[config.mk]
export PLATFORM = ihp-sg13g2
export DESIGN_NAME = hazard_scoreboard
export DESIGN_NICKNAME = d
export VERILOG_FILES = /design/src/rtl/hazard_scoreboard_pkg.sv /design/src/rtl/hazard_scoreboard_md_busy_counter.sv /design/src/rtl/hazard_scoreboard.sv
export SDC_FILE = /design/constraint.sdc
export NUM_CORES = 1
export LEC_CHECK = 0
export BUFFER_PORTS_ARGS = -buffer_cell sg13g2_buf_2
export CELL_PAD_IN_SITES_DETAIL_PLACEMENT = 0
export CELL_PAD_IN_SITES_GLOBAL_PLACEMENT = 1
export CORE_UTILIZATION = 50
export DETAILED_ROUTE_END_ITERATION = 16
export HOLD_SLACK_MARGIN = 0.06
export PLACE_DENSITY_LB_ADDON = 0.1
export SLEW_MARGIN = 20
export SYNTH_ARGS = -nofsm -noshare
export SYNTH_HDL_FRONTEND = slang
export SYNTH_SLANG_ARGS = --single-unit
[constraint.sdc]
create_clock -name clk -period 5.71 [get_ports clk]
set_input_delay 1.142 -clock clk [delete_from_list [all_inputs] [get_ports clk]]
set_output_delay 1.142 -clock clk [all_outputs]
set_load 0.01 [all_outputs]
[src/rtl/hazard_scoreboard_pkg.sv]
// Constants shared by the decoder and the hazard scoreboard: Tuse/Tnew encodings
// and the default multiply/divide unit latencies.
package hazard_scoreboard_pkg;

    localparam int TW_DEFAULT = 2;

    localparam logic [TW_DEFAULT-1:0] TUSE_NOW    = 2'd0;
    localparam logic [TW_DEFAULT-1:0] TUSE_E      = 2'd1;
    localparam logic [TW_DEFAULT-1:0] TUSE_M      = 2'd2;
    localparam logic [TW_DEFAULT-1:0] TUSE_UNUSED = 2'b11;

    localparam logic [TW_DEFAULT-1:0] TNEW_NONE = 2'd0;
    localparam logic [TW_DEFAULT-1:0] TNEW_ALU  = 2'd1;
    localparam logic [TW_DEFAULT-1:0] TNEW_LOAD = 2'd2;

    localparam int MULT_LAT_DEFAULT = 5;
    localparam int DIV_LAT_DEFAULT  = 10;

    function automatic int max_int(input int a, input int b);
        return (a > b) ? a : b;
    endfunction

    // Width needed to hold the longer of the two MD latencies.
    function automatic int md_cnt_w(input int mult_lat, input int div_lat);
        return $clog2(max_int(mult_lat, div_lat) + 1);
    endfunction

endpackage

[src/rtl/hazard_scoreboard_md_busy_counter.sv]
// Down-counter tracking how many cycles the multiply/divide unit stays busy.
module md_busy_counter
    import hazard_scoreboard_pkg::*;
#(
    parameter int MULT_LAT = MULT_LAT_DEFAULT,
    parameter int DIV_LAT  = DIV_LAT_DEFAULT
) (
    input  logic clk,
    input  logic reset,
    input  logic flush,
    input  logic start,
    input  logic is_div,
    output logic busy
);

    localparam int CW = md_cnt_w(MULT_LAT, DIV_LAT);
    localparam logic [CW-1:0] MULT_LOAD = CW'(MULT_LAT);
    localparam logic [CW-1:0] DIV_LOAD  = CW'(DIV_LAT);

    logic [CW-1:0] cnt_q;
    logic [CW-1:0] cnt_d;

    always_comb begin
        cnt_d = cnt_q;
        if (flush) begin
            cnt_d = '0;
        end else if (start) begin
            cnt_d = is_div ? DIV_LOAD : MULT_LOAD;
        end else if (cnt_q != '0) begin
            cnt_d = cnt_q - CW'(1);
        end
    end

    always_ff @(posedge clk) begin
        if (reset) begin
            cnt_q <= '0;
        end else begin
            cnt_q <= cnt_d;
        end
    end

    assign busy = (cnt_q != '0);

endmodule

[src/rtl/hazard_scoreboard.sv]
// Decode-stage RAW hazard scoreboard: per-register result-latency counters,
// a wildcard counter for late-resolved destinations, and MD unit busy tracking.
module hazard_scoreboard
    import hazard_scoreboard_pkg::*;
#(
    parameter int NREG     = 32,
    parameter int AW       = 5,
    parameter int TW       = 2,
    parameter int MULT_LAT = MULT_LAT_DEFAULT,
    parameter int DIV_LAT  = DIV_LAT_DEFAULT
) (
    input  logic          clk,
    input  logic          reset,
    input  logic          flush,
    input  logic          D_valid,
    input  logic [AW-1:0] D_rs,
    input  logic [AW-1:0] D_rt,
    input  logic [TW-1:0] rs_tuse,
    input  logic [TW-1:0] rt_tuse,
    input  logic          D_we,
    input  logic [AW-1:0] D_dst,
    input  logic [TW-1:0] D_tnew,
    input  logic          D_dst_unknown,
    input  logic          D_md_use,
    input  logic          D_md_start,
    input  logic          D_md_div,
    output logic          stall,
    output logic          stall_rs,
    output logic          stall_rt,
    output logic          stall_md,
    output logic          md_busy
);

    logic [TW-1:0] cnt_q [NREG];
    logic [TW-1:0] cnt_d [NREG];
    logic [TW-1:0] wcnt_q;
    logic [TW-1:0] wcnt_d;
    logic [TW-1:0] rs_cnt;
    logic [TW-1:0] rt_cnt;
    logic          issue;
    logic          load_dst;
    logic          load_wild;

    function automatic logic [TW-1:0] sat_dec(input logic [TW-1:0] x);
        return (x == '0) ? '0 : x - TW'(1);
    endfunction

    // Register 0 is hardwired, so it never contributes a pending write.
    always_comb begin
        rs_cnt = '0;
        rt_cnt = '0;
        if (D_rs != '0 && int'(D_rs) < NREG) rs_cnt = cnt_q[D_rs];
        if (D_rt != '0 && int'(D_rt) < NREG) rt_cnt = cnt_q[D_rt];
    end

    assign stall_rs = D_valid && (D_rs != '0) && ((rs_cnt > rs_tuse) || (wcnt_q > rs_tuse));
    assign stall_rt = D_valid && (D_rt != '0) && ((rt_cnt > rt_tuse) || (wcnt_q > rt_tuse));
    assign stall_md = D_valid && D_md_use && md_busy;
    assign stall    = stall_rs || stall_rt || stall_md;

    assign issue     = D_valid && !stall;
    assign load_dst  = issue && D_we && !D_dst_unknown && (D_dst != '0);
    assign load_wild = issue && D_we && D_dst_unknown;

    // A load on issue wins over the decrement; flush wins over everything.
    always_comb begin
        cnt_d[0] = '0;
        for (int r = 1; r < NREG; r++) begin
            cnt_d[r] = sat_dec(cnt_q[r]);
            if (load_dst && int'(D_dst) == r) cnt_d[r] = D_tnew;
            if (flush) cnt_d[r] = '0;
        end
        wcnt_d = sat_dec(wcnt_q);
        if (load_wild) wcnt_d = D_tnew;
        if (flush) wcnt_d = '0;
    end

    always_ff @(posedge clk) begin
        if (reset) begin
            for (int r = 0; r < NREG; r++) cnt_q[r] <= '0;
            wcnt_q <= '0;
        end else begin
            cnt_q  <= cnt_d;
            wcnt_q <= wcnt_d;
        end
    end

    md_busy_counter #(
        .MULT_LAT (MULT_LAT),
        .DIV_LAT  (DIV_LAT)
    ) u_md_busy (
        .clk    (clk),
        .reset  (reset),
        .flush  (flush),
        .start  (issue && D_md_start),
        .is_div (D_md_div),
        .busy   (md_busy)
    );

endmodule

[ihp-sg13g2_excerpts/config.mk]
# Excerpt of ihp-sg13g2/config.mk
# The design's config.mk overrides what is set with ?=.
export DONT_USE_CELLS += \
sg13g2_lgcp_1 \
sg13g2_sighold \
sg13g2_slgcp_1 \
sg13g2_dfrbp_2
export IO_PLACER_V ?= Metal2
export IO_PLACER_H ?= Metal3
export MIN_ROUTING_LAYER    ?= Metal2
export MAX_ROUTING_LAYER    ?= Metal5
[ihp-sg13g2_excerpts/tech.lef]
# Excerpt of ihp-sg13g2/lef/sg13g2_tech.lef
LAYER Metal1
  TYPE ROUTING ;
  DIRECTION HORIZONTAL ;
  PITCH 0.42 ;
  WIDTH 0.16 ;
END Metal1
LAYER Metal2
  TYPE ROUTING ;
  DIRECTION VERTICAL ;
  PITCH 0.48 ;
  WIDTH 0.20 ;
END Metal2
LAYER Metal3
  TYPE ROUTING ;
  DIRECTION HORIZONTAL ;
  PITCH 0.42 ;
  WIDTH 0.20 ;
END Metal3
LAYER Metal4
  TYPE ROUTING ;
  DIRECTION VERTICAL ;
  PITCH 0.48 ;
  WIDTH 0.20 ;
END Metal4
LAYER Metal5
  TYPE ROUTING ;
  DIRECTION HORIZONTAL ;
  PITCH 0.42 ;
  WIDTH 0.20 ;
END Metal5
# Excerpt of ihp-sg13g2/lef/sg13g2_stdcell.lef
SITE CoreSite
  CLASS CORE ;
  SIZE 0.48 BY 3.78 ;
END CoreSite
[ihp-sg13g2_excerpts/setRC.tcl]
# Excerpt of ihp-sg13g2/setRC.tcl
# kohm/um and pF/um, for estimates until the routed wires are extracted.
set_layer_rc -layer Metal2 -resistance 2.53519E-03 -capacitance 1.69121E-04
set_layer_rc -layer Metal3 -resistance 1.54329E-03 -capacitance 1.82832E-04
set_layer_rc -layer Metal4 -resistance 6.31424E-04 -capacitance 1.66454E-04
set_layer_rc -layer Metal5 -resistance 6.84051E-04 -capacitance 8.57431E-05
set_wire_rc -signal -resistance 2.07259E-03 -capacitance 1.73072E-04
set_wire_rc -clock -resistance 2.48603E-03 -capacitance 1.44812E-04
[ihp-sg13g2_excerpts/cells.lib]
/* Parts of the Liberty data used for synthesis and timing (excerpt, values as in the source). It
   holds, for a selection of cell families, the type with the most instances after synthesis of run
   1. Some cells of the worst setup path after layout of run 1 are included. Some of that path's
   arcs have their delay table, with only the index points near the path's slews and loads. Of an
   arc's conditions, only those that set its delay on the path are kept. Everything else is left
   out. */
/* ihp-sg13g2/lib/sg13g2_stdcell_typ_1p20V_25C.lib */
library (sg13g2_stdcell_typ_1p20V_25C) {
  delay_model : table_lookup;
  capacitive_load_unit (1,pf);
  leakage_power_unit : "1pW";
  time_unit : "1ns";
  voltage_unit : "1V";
  nom_temperature : 25;
  nom_voltage : 1.2;
  operating_conditions (sg13g2_stdcell_typ_1p20V_25C) {
    process : 1;
    temperature : 25;
    voltage : 1.2;
  }
  lu_table_template (TIMING_DELAY_7x7ds1) {
    variable_1 : input_net_transition;
    variable_2 : total_output_net_capacitance;
  }
  cell (sg13g2_a21o_1) {
    area : 12.7008;
    pin (X) {
      direction : "output";
      function : "((A1*A2)+B1)";
      max_capacitance : 0.3;
      timing () {
        related_pin : "A2";
        timing_sense : positive_unate;
        timing_type : combinational;
        when : "!B1";
        cell_rise (TIMING_DELAY_7x7ds1) {
          index_1 ("0.0186, 0.0966");
          index_2 ("0.001, 0.0234");
          values ( \
            "0.0846909, 0.155278", \
            "0.117911, 0.188922" \
          );
        }
      }
    }
    pin (A1) {
      direction : "input";
      capacitance : 0.00271758;
      rise_capacitance : 0.00270998;
      fall_capacitance : 0.00272519;
    }
    pin (A2) {
      direction : "input";
      capacitance : 0.00280734;
      rise_capacitance : 0.00285139;
      fall_capacitance : 0.00276328;
    }
    pin (B1) {
      direction : "input";
      capacitance : 0.00263163;
      rise_capacitance : 0.00269596;
      fall_capacitance : 0.00256731;
    }
  }
  cell (sg13g2_a22oi_1) {
    area : 10.8486;
    pin (Y) {
      direction : "output";
      function : "!((A1*A2)+(B1*B2))";
      max_capacitance : 0.3;
      timing () {
        related_pin : "B2";
        timing_sense : negative_unate;
        timing_type : combinational;
        when : "(A1 * !A2)";
        cell_fall (TIMING_DELAY_7x7ds1) {
          index_1 ("0.0186, 0.0966, 0.174");
          index_2 ("0.001, 0.0234, 0.039");
          values ( \
            "0.0346027, 0.128508, 0.192537", \
            "0.0598503, 0.170419, 0.23514", \
            "0.0741788, 0.206527, 0.275347" \
          );
        }
      }
    }
    pin (A1) {
      direction : "input";
      capacitance : 0.00310361;
      rise_capacitance : 0.00308057;
      fall_capacitance : 0.00312665;
    }
    pin (A2) {
      direction : "input";
      capacitance : 0.00309569;
      rise_capacitance : 0.00314706;
      fall_capacitance : 0.00304433;
    }
    pin (B1) {
      direction : "input";
      capacitance : 0.00303787;
      rise_capacitance : 0.00317505;
      fall_capacitance : 0.0029007;
    }
    pin (B2) {
      direction : "input";
      capacitance : 0.00301539;
      rise_capacitance : 0.00307879;
      fall_capacitance : 0.002952;
    }
  }
  cell (sg13g2_buf_1) {
    area : 7.2576;
    pin (X) {
      direction : "output";
      function : "A";
      max_capacitance : 0.3;
      timing () {
        related_pin : "A";
        timing_sense : positive_unate;
        timing_type : combinational;
        cell_rise (TIMING_DELAY_7x7ds1) {
          index_1 ("0.0186, 0.0966, 0.174, 0.3294");
          index_2 ("0.0234, 0.039, 0.0648");
          values ( \
            "0.115315, 0.158891, 0.230819", \
            "0.149228, 0.192875, 0.26469", \
            "0.170779, 0.214343, 0.286279", \
            "0.202704, 0.246186, 0.317797" \
          );
        }
      }
    }
    pin (A) {
      direction : "input";
      capacitance : 0.00226339;
      rise_capacitance : 0.00229273;
      fall_capacitance : 0.00223405;
    }
  }
  cell (sg13g2_buf_2) {
    area : 9.072;
    pin (X) {
      direction : "output";
      function : "A";
      max_capacitance : 0.6;
      timing () {
        related_pin : "A";
        timing_sense : positive_unate;
        timing_type : combinational;
        cell_rise (TIMING_DELAY_7x7ds1) {
          index_1 ("0.0186, 0.0966, 0.174");
          index_2 ("0.001, 0.0468");
          values ( \
            "0.0560683, 0.126202", \
            "0.0935084, 0.164723", \
            "0.117733, 0.190429" \
          );
        }
      }
    }
    pin (A) {
      direction : "input";
      capacitance : 0.00261926;
      rise_capacitance : 0.002663;
      fall_capacitance : 0.00257552;
    }
  }
  cell (sg13g2_dfrbpq_1) {
    area : 48.9888;
    cell_leakage_power : 510.516;
    pin (Q) {
      direction : "output";
      function : "IQ";
      max_capacitance : 0.3;
    }
    pin (CLK) {
      direction : "input";
      capacitance : 0.00276968;
      rise_capacitance : 0.00296935;
      fall_capacitance : 0.00253673;
    }
    pin (D) {
      direction : "input";
      capacitance : 0.00141962;
      rise_capacitance : 0.00140953;
      fall_capacitance : 0.00142972;
    }
    pin (RESET_B) {
      direction : "input";
      capacitance : 0.00508666;
      rise_capacitance : 0.00509659;
      fall_capacitance : 0.00507838;
    }
    ff (IQ,IQN) {
      clear : "RESET_B'";
      clocked_on : "CLK";
      next_state : "D";
    }
  }
  cell (sg13g2_inv_8) {
    area : 18.144;
    pin (Y) {
      direction : "output";
      function : "!(A)";
      max_capacitance : 2.4;
      timing () {
        related_pin : "A";
        timing_sense : negative_unate;
        timing_type : combinational;
        cell_fall (TIMING_DELAY_7x7ds1) {
          index_1 ("0.3294, 0.6408, 1.263");
          index_2 ("0.001, 0.1872, 0.312");
          values ( \
            "0.0482215, 0.202612, 0.260273", \
            "0.0610033, 0.277622, 0.355669", \
            "0.0778976, 0.381385, 0.493128" \
          );
        }
      }
    }
    pin (A) {
      direction : "input";
      capacitance : 0.0224507;
      rise_capacitance : 0.0228521;
      fall_capacitance : 0.0220493;
    }
  }
  cell (sg13g2_mux2_1) {
    area : 18.144;
    cell_leakage_power : 246.339;
    pin (X) {
      direction : "output";
      function : "(!S*A0)+(S*A1)";
      max_capacitance : 0.3;
    }
    pin (A0) {
      direction : "input";
      capacitance : 0.00278055;
      rise_capacitance : 0.00282301;
      fall_capacitance : 0.00273808;
    }
    pin (A1) {
      direction : "input";
      capacitance : 0.00288461;
      rise_capacitance : 0.0029269;
      fall_capacitance : 0.00284232;
    }
    pin (S) {
      direction : "input";
      capacitance : 0.00505031;
      rise_capacitance : 0.00509659;
      fall_capacitance : 0.00500403;
    }
  }
  cell (sg13g2_mux4_1) {
    area : 38.1024;
    pin (X) {
      direction : "output";
      function : "(A0*(!S0*!S1))+(A1*(S0*!S1))+(A2*(!S0*S1))+(A3*(S0*S1))";
      max_capacitance : 0.3;
      timing () {
        related_pin : "A2";
        timing_sense : positive_unate;
        timing_type : combinational;
        cell_fall (TIMING_DELAY_7x7ds1) {
          index_1 ("0.0186, 0.0966, 0.174");
          index_2 ("0.001, 0.0234");
          values ( \
            "0.169884, 0.250933", \
            "0.201829, 0.282889", \
            "0.227137, 0.308401" \
          );
        }
      }
    }
    pin (A0) {
      direction : "input";
      capacitance : 0.0027824;
      rise_capacitance : 0.00282588;
      fall_capacitance : 0.00273892;
    }
    pin (A1) {
      direction : "input";
      capacitance : 0.00275974;
      rise_capacitance : 0.00280055;
      fall_capacitance : 0.00271894;
    }
    pin (A2) {
      direction : "input";
      capacitance : 0.00278105;
      rise_capacitance : 0.0028228;
      fall_capacitance : 0.0027393;
    }
    pin (A3) {
      direction : "input";
      capacitance : 0.00284281;
      rise_capacitance : 0.00288339;
      fall_capacitance : 0.00280222;
    }
    pin (S0) {
      direction : "input";
      capacitance : 0.00824878;
      rise_capacitance : 0.00983066;
      fall_capacitance : 0.0066669;
    }
    pin (S1) {
      direction : "input";
      capacitance : 0.00501805;
      rise_capacitance : 0.0050733;
      fall_capacitance : 0.0049628;
    }
  }
  cell (sg13g2_nor3_1) {
    area : 9.072;
    cell_leakage_power : 95.0841;
    pin (Y) {
      direction : "output";
      function : "!(A+B+C)";
      max_capacitance : 0.3;
    }
    pin (A) {
      direction : "input";
      capacitance : 0.00301098;
      rise_capacitance : 0.00297013;
      fall_capacitance : 0.00305182;
    }
    pin (B) {
      direction : "input";
      capacitance : 0.00302226;
      rise_capacitance : 0.00301265;
      fall_capacitance : 0.00303188;
    }
    pin (C) {
      direction : "input";
      capacitance : 0.00289876;
      rise_capacitance : 0.00297618;
      fall_capacitance : 0.00282134;
    }
  }
  cell (sg13g2_nor4_2) {
    area : 21.7728;
    pin (Y) {
      direction : "output";
      function : "!(A+B+C+D)";
      max_capacitance : 0.6;
      timing () {
        related_pin : "D";
        timing_sense : negative_unate;
        timing_type : combinational;
        cell_rise (TIMING_DELAY_7x7ds1) {
          index_1 ("0.0186, 0.0966");
          index_2 ("0.001, 0.0468");
          values ( \
            "0.0622659, 0.339914", \
            "0.0865372, 0.365531" \
          );
        }
      }
    }
    pin (A) {
      direction : "input";
      capacitance : 0.00575888;
      rise_capacitance : 0.00569235;
      fall_capacitance : 0.0058254;
    }
    pin (B) {
      direction : "input";
      capacitance : 0.00571716;
      rise_capacitance : 0.00569981;
      fall_capacitance : 0.0057345;
    }
    pin (C) {
      direction : "input";
      capacitance : 0.00567206;
      rise_capacitance : 0.00570015;
      fall_capacitance : 0.00564397;
    }
    pin (D) {
      direction : "input";
      capacitance : 0.00553397;
      rise_capacitance : 0.00571868;
      fall_capacitance : 0.00534926;
    }
  }
}
* Word level (Yosys, flattened, before mapping) *
Index checks and enable logic that the tools add are counted.

operators by class
  multiplexer cells = 75
  $add $sub $neg = 33
  equality and inequality tests = 31
  bitwise gates (word level) = 2
  reductions and logical operators = 87
  magnitude comparators = 6

operators with widths
  kind                 number
  $mux 2               70
  $eq 5x5->1 const B   16
  $logic_not 2->1      32
  $sub 2x1->2 const B  32
  $logic_and 1x1->1    43
  $eq 5x4->1 const B   8
  $bmux 2 s5           2
  $eq 5x3->1 const B   4
  $reduce_bool 5->1    3
  $ge 6x6->1 const B   2
  $mux 4               3
  $not 5->6            2
  $eq 5x2->1 const B   2
  $gt 2x2->1           4
  $eq 5x1->1 const B   1
  $logic_or 1x1->1     4
  $reduce_bool 4->1    1
  $sub 4x1->4 const B  1
  $logic_not 1->1      2
  $reduce_bool 2->1    1
  $reduce_or 2->1      1

storage, ports and cells
  output and inout bits = 5
  logic and storage cells = 268
  register bits after elaboration = 70
  input bits = 30

* Logic depth before layout (Yosys ltp) *
Gate-level depths: netlist of run 1.

  depth after elaboration = 17
  depth in mapped cells = 14
  depth with buffers taken out = 9

* Cells and area by module *
A second synthesis of run 1 with hierarchy kept.

second synthesis, totals
  cell total of the unflattened synthesis = 546
  area total of the unflattened synthesis = 9797.5 sq um

modules (own cells, without submodules)
  module             area each (sq um)  times used  seq. area each (sq um)  cells each
  hazard_scoreboard  9409.3             1           3135.3                  522
  md_busy_counter    388.2              1           196.0                   24

* Least setup slack after synthesis of run 1 *
Ideal clock, no wire load.

  path type = input port to output port
  from = input D_rt[0]
  to = output stall
  stages = 11
  path slack = 2231 ps
  required time = 4568 ps
  buffers on the path = 4
  arrival = 2337 ps
  path through = buf_4 -> buf_4 -> mux4_1 -> nand2_1 -> nand4_1 -> nand4_1 -> a221oi_1 -> nor4_2 -> buf_8 -> inv_8 -> buf_16

on the way
  longest elaborated chain between the ends = 10
  elaborated cells between the ends (all ways) = 12
  those cells by class = 1 x order compare; 4 x mux; 1 x bitwise; 6 x reduce/logical

ends and longest elaborated chain
  item                                       line                     text
  start: declaration                         hazard_scoreboard.sv:17  input logic [AW-1:0] D_rt,
  $not 5->6 (implied by the code)            hazard_scoreboard.sv:53  if (D_rt != '0 && int'(D_rt) < NREG) rt_cnt = cnt_q[D_rt];
  $bmux 2 s5                                 hazard_scoreboard.sv:53
  $mux 2 (implied by the code) (2 in a row)  hazard_scoreboard.sv:53
  $mux 2                                     hazard_scoreboard.sv:53
  $gt 2x2->1                                 hazard_scoreboard.sv:57  assign stall_rt = D_valid && (D_rt != '0) && ((rt_cnt > rt_tuse) || (wcnt_q > rt_tuse));
  $logic_or 1x1->1                           hazard_scoreboard.sv:57
  $logic_and 1x1->1 *                        hazard_scoreboard.sv:57
  $logic_or 1x1->1 * (2 in a row)            hazard_scoreboard.sv:59  assign stall = stall_rs || stall_rt || stall_md;
  end: declaration                           hazard_scoreboard.sv:27  output logic stall,

Mark *: on every way between the ends. The rest lies on a longest branch, timed or not. The select of a mux whose other input is x is not followed.

* Worst setup path after layout of run 1 *
  from = input D_rs[1]
  to = output stall

on the way
  longest elaborated chain between the ends = 10
  elaborated cells between the ends (all ways) = 12
  those cells by class = 1 x order compare; 4 x mux; 1 x bitwise; 6 x reduce/logical

ends and longest elaborated chain
  item                                       line                     text
  start: declaration                         hazard_scoreboard.sv:16  input logic [AW-1:0] D_rs,
  $not 5->6 (implied by the code)            hazard_scoreboard.sv:52  if (D_rs != '0 && int'(D_rs) < NREG) rs_cnt = cnt_q[D_rs];
  $bmux 2 s5                                 hazard_scoreboard.sv:52
  $mux 2 (implied by the code) (2 in a row)  hazard_scoreboard.sv:52
  $mux 2                                     hazard_scoreboard.sv:52
  $gt 2x2->1                                 hazard_scoreboard.sv:56  assign stall_rs = D_valid && (D_rs != '0) && ((rs_cnt > rs_tuse) || (wcnt_q > rs_tuse));
  $logic_or 1x1->1                           hazard_scoreboard.sv:56
  $logic_and 1x1->1 *                        hazard_scoreboard.sv:56
  $logic_or 1x1->1 * (2 in a row)            hazard_scoreboard.sv:59

Marks and branches as above.

* The excerpt's cells in the synthesized netlist of run 1 *
instances and area
  library cell      number  total area (sq um)
  mux2_1            81      1469.7
  dfrbpq_1          68      3331.2
  nor3_1            45      408.2
  buf_1             28      203.2
  mux4_1            27      1028.8
  a22oi_1           6       65.1
  nor4_2            5       108.9
  inv_8             1       18.1
  a21o_1            1       12.7
  buf_2             1       9.1
  other types (25)  221     2251.7
  all cells         484     8906.7

* Cell delays on the worst setup path of the routed design of run 1 *
With extracted wires. A load is pins plus wire; the timer also models wire resistance, so a delay can differ from the table's value at that load.

launch
  path type = input port to output port
  arrival at the input port = 1.1420 ns

arc by arc
  library cell  pins     edge in and out  input wire delay (ns)  input transition (ns)  fanout  output load (pF)  arc delay (ns)
  buf_2         A -> X   rise -> rise     0.0001                 0.0002                 2       0.0134            0.0662
  buf_1         A -> X   rise -> rise     0.0001                 0.0371                 8       0.0583            0.2202
  buf_1         A -> X   rise -> rise     0.0008                 0.2416                 7       0.0424            0.2373
  buf_1         A -> X   rise -> rise     0.0008                 0.1784                 7       0.0435            0.2273
  mux2_1        S -> X   rise -> fall     0.0004                 0.1824                 1       0.0061            0.2098
  mux4_1        A2 -> X  fall -> fall     0.0001                 0.0433                 1       0.0061            0.1985
  a22oi_1       A2 -> Y  fall -> rise     0.0001                 0.0480                 1       0.0040            0.0906
  a21o_1        A2 -> X  rise -> rise     0.0000                 0.0775                 2       0.0097            0.1372
  a22oi_1       B2 -> Y  rise -> fall     0.0001                 0.0528                 1       0.0071            0.0733
  nor4_2        D -> Y   fall -> rise     0.0001                 0.0685                 2       0.0374            0.2986
  inv_8         A -> Y   rise -> fall     0.0013                 0.3602                 8       0.0441            0.0862
  buf_2         A -> X   fall -> fall     0.0012                 0.0675                 1       0.0119            0.0985

at the end point
  arrival = 3.0910 ns
  required time = 4.5680 ns
  path slack = 1.4770 ns

==> impl_metrics.tcl, run 1 <==
set metrics [dict create \
    status "complete, but fails checks" \
    violations "fanout limit" \
    finalCriticalPeriod_ns 4.23 \
    gp_congestion 0.461 \
    cp_top_family "buffers and inverters" \
    io_pins 35 \
    synth.most_common_cell "mux2_1" \
    yosysWarnings 1 \
    post-place-cells 579 \
    hold_violations 0 \
    postCtsSetupBuffers 0 \
    nWellTaps 0 \
    area_growth_pct 11.2 \
    worstMarginPinSlew_ns 0.458 \
    vias 3984 \
    cts.path.max_buffers 2 \
    wl_metal2_um 9040 \
    ir_drop_uv 1290 \
    cp-end-kind "output pin" \
    cts_hold_buffers 0 \
    track_usage_pct 9.22 \
    synth_cell_types 35 \
    utilization_pct 58.0 \
    setup_ws_ns 1.48 \
    post_cts_resized 0 \
    crit_top_cell "buf_1" \
    critPathSlowestCell "nor4_2" \
    cts_tree "done" \
    fp.dieH_um 168 \
    final_area_sq_mm 0.00990 \
    grt_overflow_total 0 \
    synth_common_cells "mux2_1 (81), dfrbpq_1 (68), inv_1 (45), nor3_1 (45), and3_1 (32)" \
    synth_top_cell_by_area "dfrbpq_1" \
    setup_viol 0 \
    start_util_pct 52.1 \
    port_buffers 34 \
    viasPerCell 6.55 \
    max_stage_delay_ns 0.30 \
    hold_path_class "register to register" \
    htree_num_levels 4 \
    r2r_setup_slack_ns 3.30 \
    cts_buffers 17 \
    drv_fanout 1 \
    dieWidth_um 168 \
    syn_inst 484 \
    critical_path.max_fanout 8 \
    layout.nets 628 \
    postRouteAntennaNets 0 \
    avgSynthCellArea_sq_um 18.4 \
    dr.pass1.iters 4 \
    total_power_mw 1.11 \
    wl_metal3_um 8440 \
    path_clk_slew_ns 0.03 \
    drv_cap 0 \
    postPlaceCellArea_sq_mm 0.00945 \
    required_ns 4.57 \
    slew_headroom_pct 81.7 \
    wl_metal4_um 827 \
    synth_area_sq_mm 0.00891 \
    path_class "input port to output pin" \
    core-area_sq_mm 0.0171 \
    synth-seq-area-share_pct 37.4 \
    grt_pass1_vias 4147 \
    fillers 940 \
    ys_seq_elements 68 \
    cp.buffers_inverters 6 \
    arrival_ns 3.09 \
    drt_iter0_markers 230 \
    grt_max_degree 17 \
    n_antenna_cell 0 \
    powerDensity_mw_per_mm2 112 \
    rsz0062_at_grt "false" \
    dieArea_sq_mm 0.0284 \
    ys.flop_type "dfrbpq_1" \
    dr.max_layer_used "Metal4" \
    grt_pass1_wl_um 29200 \
    synthDominantCellAreaShare_pct 37.4 \
    dp_hpwl_um 14800 \
    cts_sinks 68 \
    synthTopCellsByArea "dfrbpq_1 (37%), mux2_1 (17%), mux4_1 (12%), nor3_1 (4.6%), and3_1 (4.6%)" \
    grt_antenna_before_repair 0 \
    slew_violations 0 \
    max_freq_ghz 0.236 \
    routedWlPerCell_um 30.1 \
    final_cells 608 \
    finClkSkew_ns 0.00812 \
    clk-insertion-delay-late_ns 0.34 \
    clock_tree.root_cell "buf_4" \
    leakage_nw 488 \
    num_rows 34 \
    fin_hold_ws_ns 0.396 \
    cp-start-kind "input port" \
    finalSetupTns_ns 0 \
    drc 0 \
    post-place-ws_ns 1.48 \
    totalWireLength_um 18300 \
    layout-drive-gt1-share_pct 9.87 \
    path_cells "buf_2, buf_1, buf_1, buf_1, mux2_1, mux4_1, a22oi_1, a21o_1, a22oi_1, nor4_2, inv_8, buf_2" \
    fin_crit_sh_pct 74.1 \
]
-- path summary, 6_finish.rpt --
path,endpoint,start,depth (start not counted)
hold / removal,u_md_busy.cnt_q[3],u_md_busy.cnt_q[3],3
setup reg to reg,cnt_q[42],cnt_q[42],11
hold reg to reg,u_md_busy.cnt_q[3],u_md_busy.cnt_q[3],3
setup / recovery,stall,D_rs[1],12
-- power breakdown --
part	switching, mW	total, mW	internal [mW]
combinational	0.0561	0.101	0.0445
clock	0.146	0.363	0.217
sequential	0.000953	0.647	0.646
-- placed cells by master (no fill, tap or decap), types with 5 or more instances in the layout --
cell      count
buf_1        36
nand2b_1      7
a21oi_1       5
nand4_1      22
nor4_2        5
nor2b_1      10
nor2_1       10
a22oi_1       6
dfrbpq_1     68
nand3_1       8
mux4_1       27
mux2_1       81
buf_2        34
tiehi        68
nor3_1       45
and4_1        5
or2_1         6
buf_8        16
and3_1       32
nand2_1      16
o21ai_1       8
and2_1       14
inv_1        57
-- metal layers --
metal	vias up	GRT usage, %
Metal1	2006	-
Metal2	1868	23.0
Metal3	110	14.7
Metal4	0	0.128
Metal5	-	0
-- kinds of logic after synthesis --
kind of cell / share of synthesized area [%]
buffers and inverters: 8.76
muxes: 28.1
other: 0.0815
DFF: 37.4
xor gates and xnor gates: 0.163
AOI/OAI and AO/OA: 2.69
and+or+nand+nor: 22.9
-- sequential cells by signal (all words and copies together), names as in the netlist --
| name | flops |
|---|---|
| cnt_q | 62 |
| wcnt_q | 2 |
| u_md_busy.cnt_q | 4 |
-- layout make-up --
| class | count | area [sq um] | share of cell area (%) |
|---|---|---|---|
| inverters | 46 | 263 | 2.66 |
| multi-input cells | 327 | 4790 | 48.4 |
| clock inverters | 12 | 65.3 | 0.660 |
| clock buffers | 17 | 392 | 3.96 |
| flip-flops and latches | 68 | 3330 | 33.6 |
| tie cells | 68 | 494 | 4.98 |
| repair buffers | 70 | 570 | 5.75 |
-- worst register-to-register path: stages, from the launching register on --
cell      delay [ns]
dfrbpq_1        0.21
mux2_1          0.15
mux4_1          0.20
a221oi_1        0.17
or4_1           0.12
a221oi_1        0.06
nor4_2          0.36
buf_1           0.24
buf_1           0.18
buf_1           0.18
nand4_1         0.24
mux2_1          0.19
Note: power is estimated with default switching activity, not from simulation.
==> inputs of run 2 (changes only) <==
- clock period: 5.71 -> 4.2 ns (I/O delays scaled with it)
==> run 2 against run 1 <==
Net effect:
- the run still ends with fanout limit unresolved
- count of clock-buffer cells in the layout stayed put
- worst hold slack worse by 0.0079 ns
- via count is 1.5% lower
- wire length up 2.0%
- largest power group unchanged
- register-to-register slack got worse by 1.5 ns
- design area shrank 0.15%
- sequential share of layout area hardly changed
- worst setup slack worse by 0.83 ns
- clock power is 35% higher
- global-route usage about the same
- sequential power grew 36%
- clock skew shrank 0.0022 ns
==> impl_metrics.tcl, run 2 (same netlist as run 1, synthesis figures left out) <==
set metrics [dict create \
    status "complete, but fails checks" \
    violations "fanout limit" \
    swShare_pct 18.0 \
    cts.path.max_buffers 2 \
    drv_cap 0 \
    totalWireLength_um 18700 \
    grt_antenna_before_repair 0 \
    r2r_setup_slack_ns 1.80 \
    cts_hold_buffers 0 \
    dieArea_sq_mm 0.0284 \
    largest_registers "cnt_q (62), u_md_busy.cnt_q (4), wcnt_q (2)" \
    rsz0062_at_grt "false" \
    grt_pass1_wl_um 29200 \
    clock_tree.root_cell "buf_4" \
    critPathSlowestCell "nor4_2" \
    largest_reg_flops 62 \
    io_pins 35 \
    fillers 917 \
    post_cts_resized 0 \
    postRouteAntennaNets 0 \
    final_area_sq_mm 0.00989 \
    slew_violations 0 \
    cp-start-kind "input port" \
    max_freq_ghz 0.282 \
    arrival_ns 2.71 \
    start_util_pct 52.1 \
    mostFrequentLayoutCells "mux2_1 (81), dfrbpq_1 (68), tiehi (68)" \
    path_cells "buf_2, buf_1, mux4_1, nand2_1, nand4_1, nand4_1, a221oi_1, nor4_2, inv_8, buf_2" \
    cp-end-kind "output pin" \
    clk-insertion-delay-late_ns 0.34 \
    cts_buffers 17 \
    dr.pass1.iters 4 \
    slew_headroom_pct 79.2 \
    gp_congestion 0.473 \
    grt_max_degree 17 \
    p_seq_share_pct 58.4 \
    setup_ws_ns 0.648 \
    utilization_pct 57.9 \
    cts_sinks 68 \
    powerDensity_mw_per_mm2 152 \
    n_antenna_cell 0 \
    ir_drop_uv 3200 \
    cp.buffers_inverters 4 \
    p_int_mw 1.23 \
    core-area_sq_mm 0.0171 \
    worstMarginPinSlew_ns 0.522 \
    cp_top_family "simple AND/OR/NAND/NOR gates" \
    grt_pass1_vias 4104 \
    grt_overflow_total 0 \
    port_buffers 34 \
    vias 3923 \
    finClkSkew_ns 0.00592 \
    nWellTaps 0 \
    fin_crit_sh_pct 84.6 \
    postCtsSetupBuffers 0 \
    layout.nets 626 \
    num_rows 34 \
    dieWidth_um 168 \
    comb_power_share_pct 9.0 \
    finalSetupTns_ns 0 \
    p_switching_uw 272 \
    hold_path_class "register to register" \
    required_ns 3.36 \
    postPlaceCellArea_sq_mm 0.00943 \
    critical_path.max_fanout 8 \
    layout-drive-gt1-share_pct 9.90 \
    hold_violations 0 \
    drv_fanout 1 \
    final_common_cell "mux2_1" \
    dp_hpwl_um 14900 \
    area_growth_pct 11.0 \
    fp.dieH_um 168 \
    p_clk_share_pct 32.5 \
    total_power_mw 1.51 \
    cts_tree "done" \
    post-place-ws_ns 0.662 \
    path_clk_slew_ns 0.03 \
    viasPerCell 6.47 \
    htree_num_levels 4 \
    track_usage_pct 9.20 \
    drc 0 \
    leakage_nw 493 \
    drt_iter0_markers 227 \
    top_register "cnt_q" \
    routedWlPerCell_um 30.8 \
    finalCriticalPeriod_ns 3.55 \
    max_stage_delay_ns 0.47 \
    path_class "input port to output pin" \
    setup_viol 0 \
]
[run 2: routing by layer]
layer | share of wire, % | track usage (%) | vias up | wire length, um
Metal1 | - | - | 2001 | -
Metal2 | 50 | 22.5 | 1826 | 9260
Metal3 | 46 | 14.8 | 96 | 8620
Metal4 | 4.2 | 0.401 | 0 | 784
Metal5 | 0 | 0 | - | 0
[run 2: worst paths after layout]
| check | endpoint | start | depth (start not counted) |
|---|---|---|---|
| max reg2reg | cnt_q[51] | cnt_q[5] | 10 |
| min | u_md_busy.cnt_q[3] | u_md_busy.cnt_q[3] | 3 |
| max | stall | D_rt[0] | 10 |
| min reg2reg | u_md_busy.cnt_q[3] | u_md_busy.cnt_q[3] | 3 |
[run 2: layout make-up]
type / instances / area (sq um) / area share (%)
Multi-Input combinational cell: 327 / 4790 / 48.4
Sequential cell: 68 / 3330 / 33.7
Timing Repair Buffer: 68 / 555 / 5.61
Tie cell: 68 / 494 / 4.99
Clock buffer: 17 / 392 / 3.96
Inverter: 46 / 263 / 2.66
Clock inverter: 12 / 65.3 / 0.661
[run 2: power by group through the flow]
| stage | logic, mW | clock network (mW) | registers [mW] |
|---|---|---|---|
| 6_report | 0.136 | 0.490 | 0.880 |
| 3_5_place_dp | 0.134 | 0 | 0.889 |
| 5_1_grt | 0.148 | 0.525 | 0.879 |
| 3_3_place_gp | 0.133 | 0 | 0.889 |
| 2_1_floorplan | 0.116 | 0 | 0.889 |
| 4_1_cts | 0.134 | 0.502 | 0.880 |
[run 2: metrics by stage]
stage | hold slack (ns) | std cells
3_5_place_dp | 0.381 | 577
2_1_floorplan | 0.360 | 551
6_report | 0.388 | 606
5_1_grt | 0.425 | 606
4_1_cts | 0.393 | 606
3_3_place_gp | 0.382 | 577
[run 2: worst min-delay path, stage by stage (launching register included)]
cell and delay [ns]:
dfrbpq_1 0.17, inv_1 0.04, nor3_1 0.04, mux2_1 0.11
==> inputs of run 3 (changes only) <==
- clock period: 4.2 -> 3.7 ns (I/O delays scaled with it)
==> run 3 against run 2 <==
Net effect:
- via count decreased by 0.43%
- flip-flop and latch count unchanged
- sequential share of layout area decreased by 0.056 points
- non-clock buffer count increased by 2
- critical path depth unchanged
- the flow still finishes with violations (fanout limit)
- count of clock-buffer cells in the layout unchanged
- critical path type unchanged
- largest cell class unchanged
- clock skew decreased by 0.0031 ns
- highest routed layer is now Metal5
- largest power group unchanged
- design area increased by 0.17%
- combinational power increased by 15%
==> impl_metrics.tcl, run 3 (same netlist as run 1, synthesis figures left out) <==
set metrics [dict create \
    n_antenna_cell 0 \
    worstMarginPinSlew_ns 0.485 \
    totalWireLength_um 18100 \
    grt_antenna_before_repair 0 \
    required_ns 2.96 \
    postRouteAntennaNets 0 \
    dieArea_sq_mm 0.0284 \
    post_cts_resized 0 \
    post-place-cells 579 \
    grt_max_degree 17 \
    largest_registers "cnt_q (62), u_md_busy.cnt_q (4), wcnt_q (2)" \
    dp_hpwl_um 14500 \
    cts_buffers 17 \
    wl_metal3_um 8440 \
    path_cells "buf_2, buf_1, mux2_1, mux4_1, a221oi_1, or4_1, a221oi_1, nor4_2, inv_8, buf_2" \
    mostFrequentLayoutCells "mux2_1 (81), dfrbpq_1 (68), tiehi (68)" \
    port_buffers 34 \
    htree_num_levels 4 \
    path_clk_slew_ns 0.03 \
    finClkSkew_ns 0.00283 \
    finalSetupTns_ns 0 \
    start_util_pct 52.1 \
    rsz0062_at_grt "false" \
    fp.dieH_um 168 \
    worst_r2r_path_depth 10 \
    nWellTaps 0 \
    num_rows 34 \
    hold_violations 0 \
    vias 3906 \
    track_usage_pct 8.89 \
    cp-end-kind "output pin" \
    total_power_mw 1.71 \
    area_growth_pct 11.2 \
    routedWlPerCell_um 29.9 \
    drc 0 \
    cts_tree "done" \
    max_stage_delay_ns 0.43 \
    top_register "cnt_q" \
    cts_sinks 68 \
    status "complete, but fails checks" \
    r2r-end "cnt_q[43]" \
    r2r_setup_slack_ns 1.42 \
    dr.max_layer_used "Metal5" \
    fin_hold_ws_ns 0.385 \
    postCtsSetupBuffers 0 \
    violations "fanout limit" \
    finalCriticalPeriod_ns 3.23 \
    cts_hold_buffers 0 \
    setup_viol 0 \
    viasPerCell 6.42 \
    hold_path_class "register to register" \
    powerDensity_mw_per_mm2 173 \
    layout.nets 628 \
    gp_congestion 0.461 \
    ir_drop_uv 1600 \
    final_cells 608 \
    grt_pass1_vias 4022 \
    layout-drive-gt1-share_pct 10.0 \
    crit_start "D_rt[1]" \
    grt_pass1_wl_um 28100 \
    io_pins 35 \
    critPathSlowestCell "nor4_2" \
    drv_fanout 1 \
    rr_startpoint "cnt_q[46]" \
    wl_metal2_um 9180 \
    arrival_ns 2.49 \
    core-area_sq_mm 0.0171 \
    max_freq_ghz 0.309 \
    leakage_nw 487 \
    clock_tree.root_cell "buf_4" \
    cp-start-kind "input port" \
    drt_iter0_markers 203 \
    slew_headroom_pct 80.7 \
    wl_metal4_um 485 \
    dieWidth_um 168 \
    final_common_cell "mux2_1" \
    clk-insertion-delay-late_ns 0.33 \
    fin_crit_sh_pct 87.4 \
    critical_path.max_fanout 8 \
    slew_violations 0 \
    cts.path.max_buffers 2 \
    drv_cap 0 \
    path_class "input port to output pin" \
    largest_reg_flops 62 \
    grt_overflow_total 0 \
    crit_path_end "stall" \
    dr.pass1.iters 4 \
]
## run 3: worst min path at each step
stage	cells after the start	to	start	slack, ns
floorplan	3	u_md_busy.cnt_q[0]	u_md_busy.cnt_q[0]	0.36
global placement	3	u_md_busy.cnt_q[3]	u_md_busy.cnt_q[3]	0.38
detailed placement	3	u_md_busy.cnt_q[3]	u_md_busy.cnt_q[3]	0.37
CTS	3	u_md_busy.cnt_q[3]	u_md_busy.cnt_q[3]	0.39
global route	3	u_md_busy.cnt_q[3]	u_md_busy.cnt_q[3]	0.43
finish	3	u_md_busy.cnt_q[3]	u_md_busy.cnt_q[3]	0.38
## run 3: final cells by class
class / instances / area, sq um
Fill cell: 940 / 7180
Multi-Input combinational cell: 327 / 4790
Sequential cell: 68 / 3330
Timing Repair Buffer: 70 / 572
Tie cell: 68 / 494
Clock buffer: 17 / 392
Inverter: 46 / 263
Clock inverter: 12 / 65.3
## run 3: per-stage QoR
| stage | cell area [sq um] | setup WS (ns) | util, % |
|---|---|---|---|
| global route | 9900 | 0.337 | 58.0 |
| floorplan | 9390 | 1.03 | - |
| finish | 9900 | 0.466 | 58.0 |
| CTS | 9900 | 0.458 | 58.0 |
| global placement | 9450 | 0.490 | 55.3 |
| detailed placement | 9450 | 0.461 | 55.3 |
## run 3: power breakdown
group,total [mW],switching (mW),internal (mW)
Clock,0.557,0.222,0.335
Combinational,0.156,0.0870,0.0690
Sequential,0.999,0.00145,0.997
## run 3: per-layer routing
layer / GRT usage [%] / up-vias
Metal1: - / 2010
Metal4: 0.0964 / 5
Metal5: 0 / -
Metal2: 21.7 / 1800
Metal3: 14.6 / 91
## run 3: critical path, delay by kind of cell
family | cells | cell delay (ns)
buffers and inverters | 4 | 0.52
and+or+nand+nor | 2 | 0.56
muxes | 2 | 0.44
AOI/OAI and AO/OA | 2 | 0.23
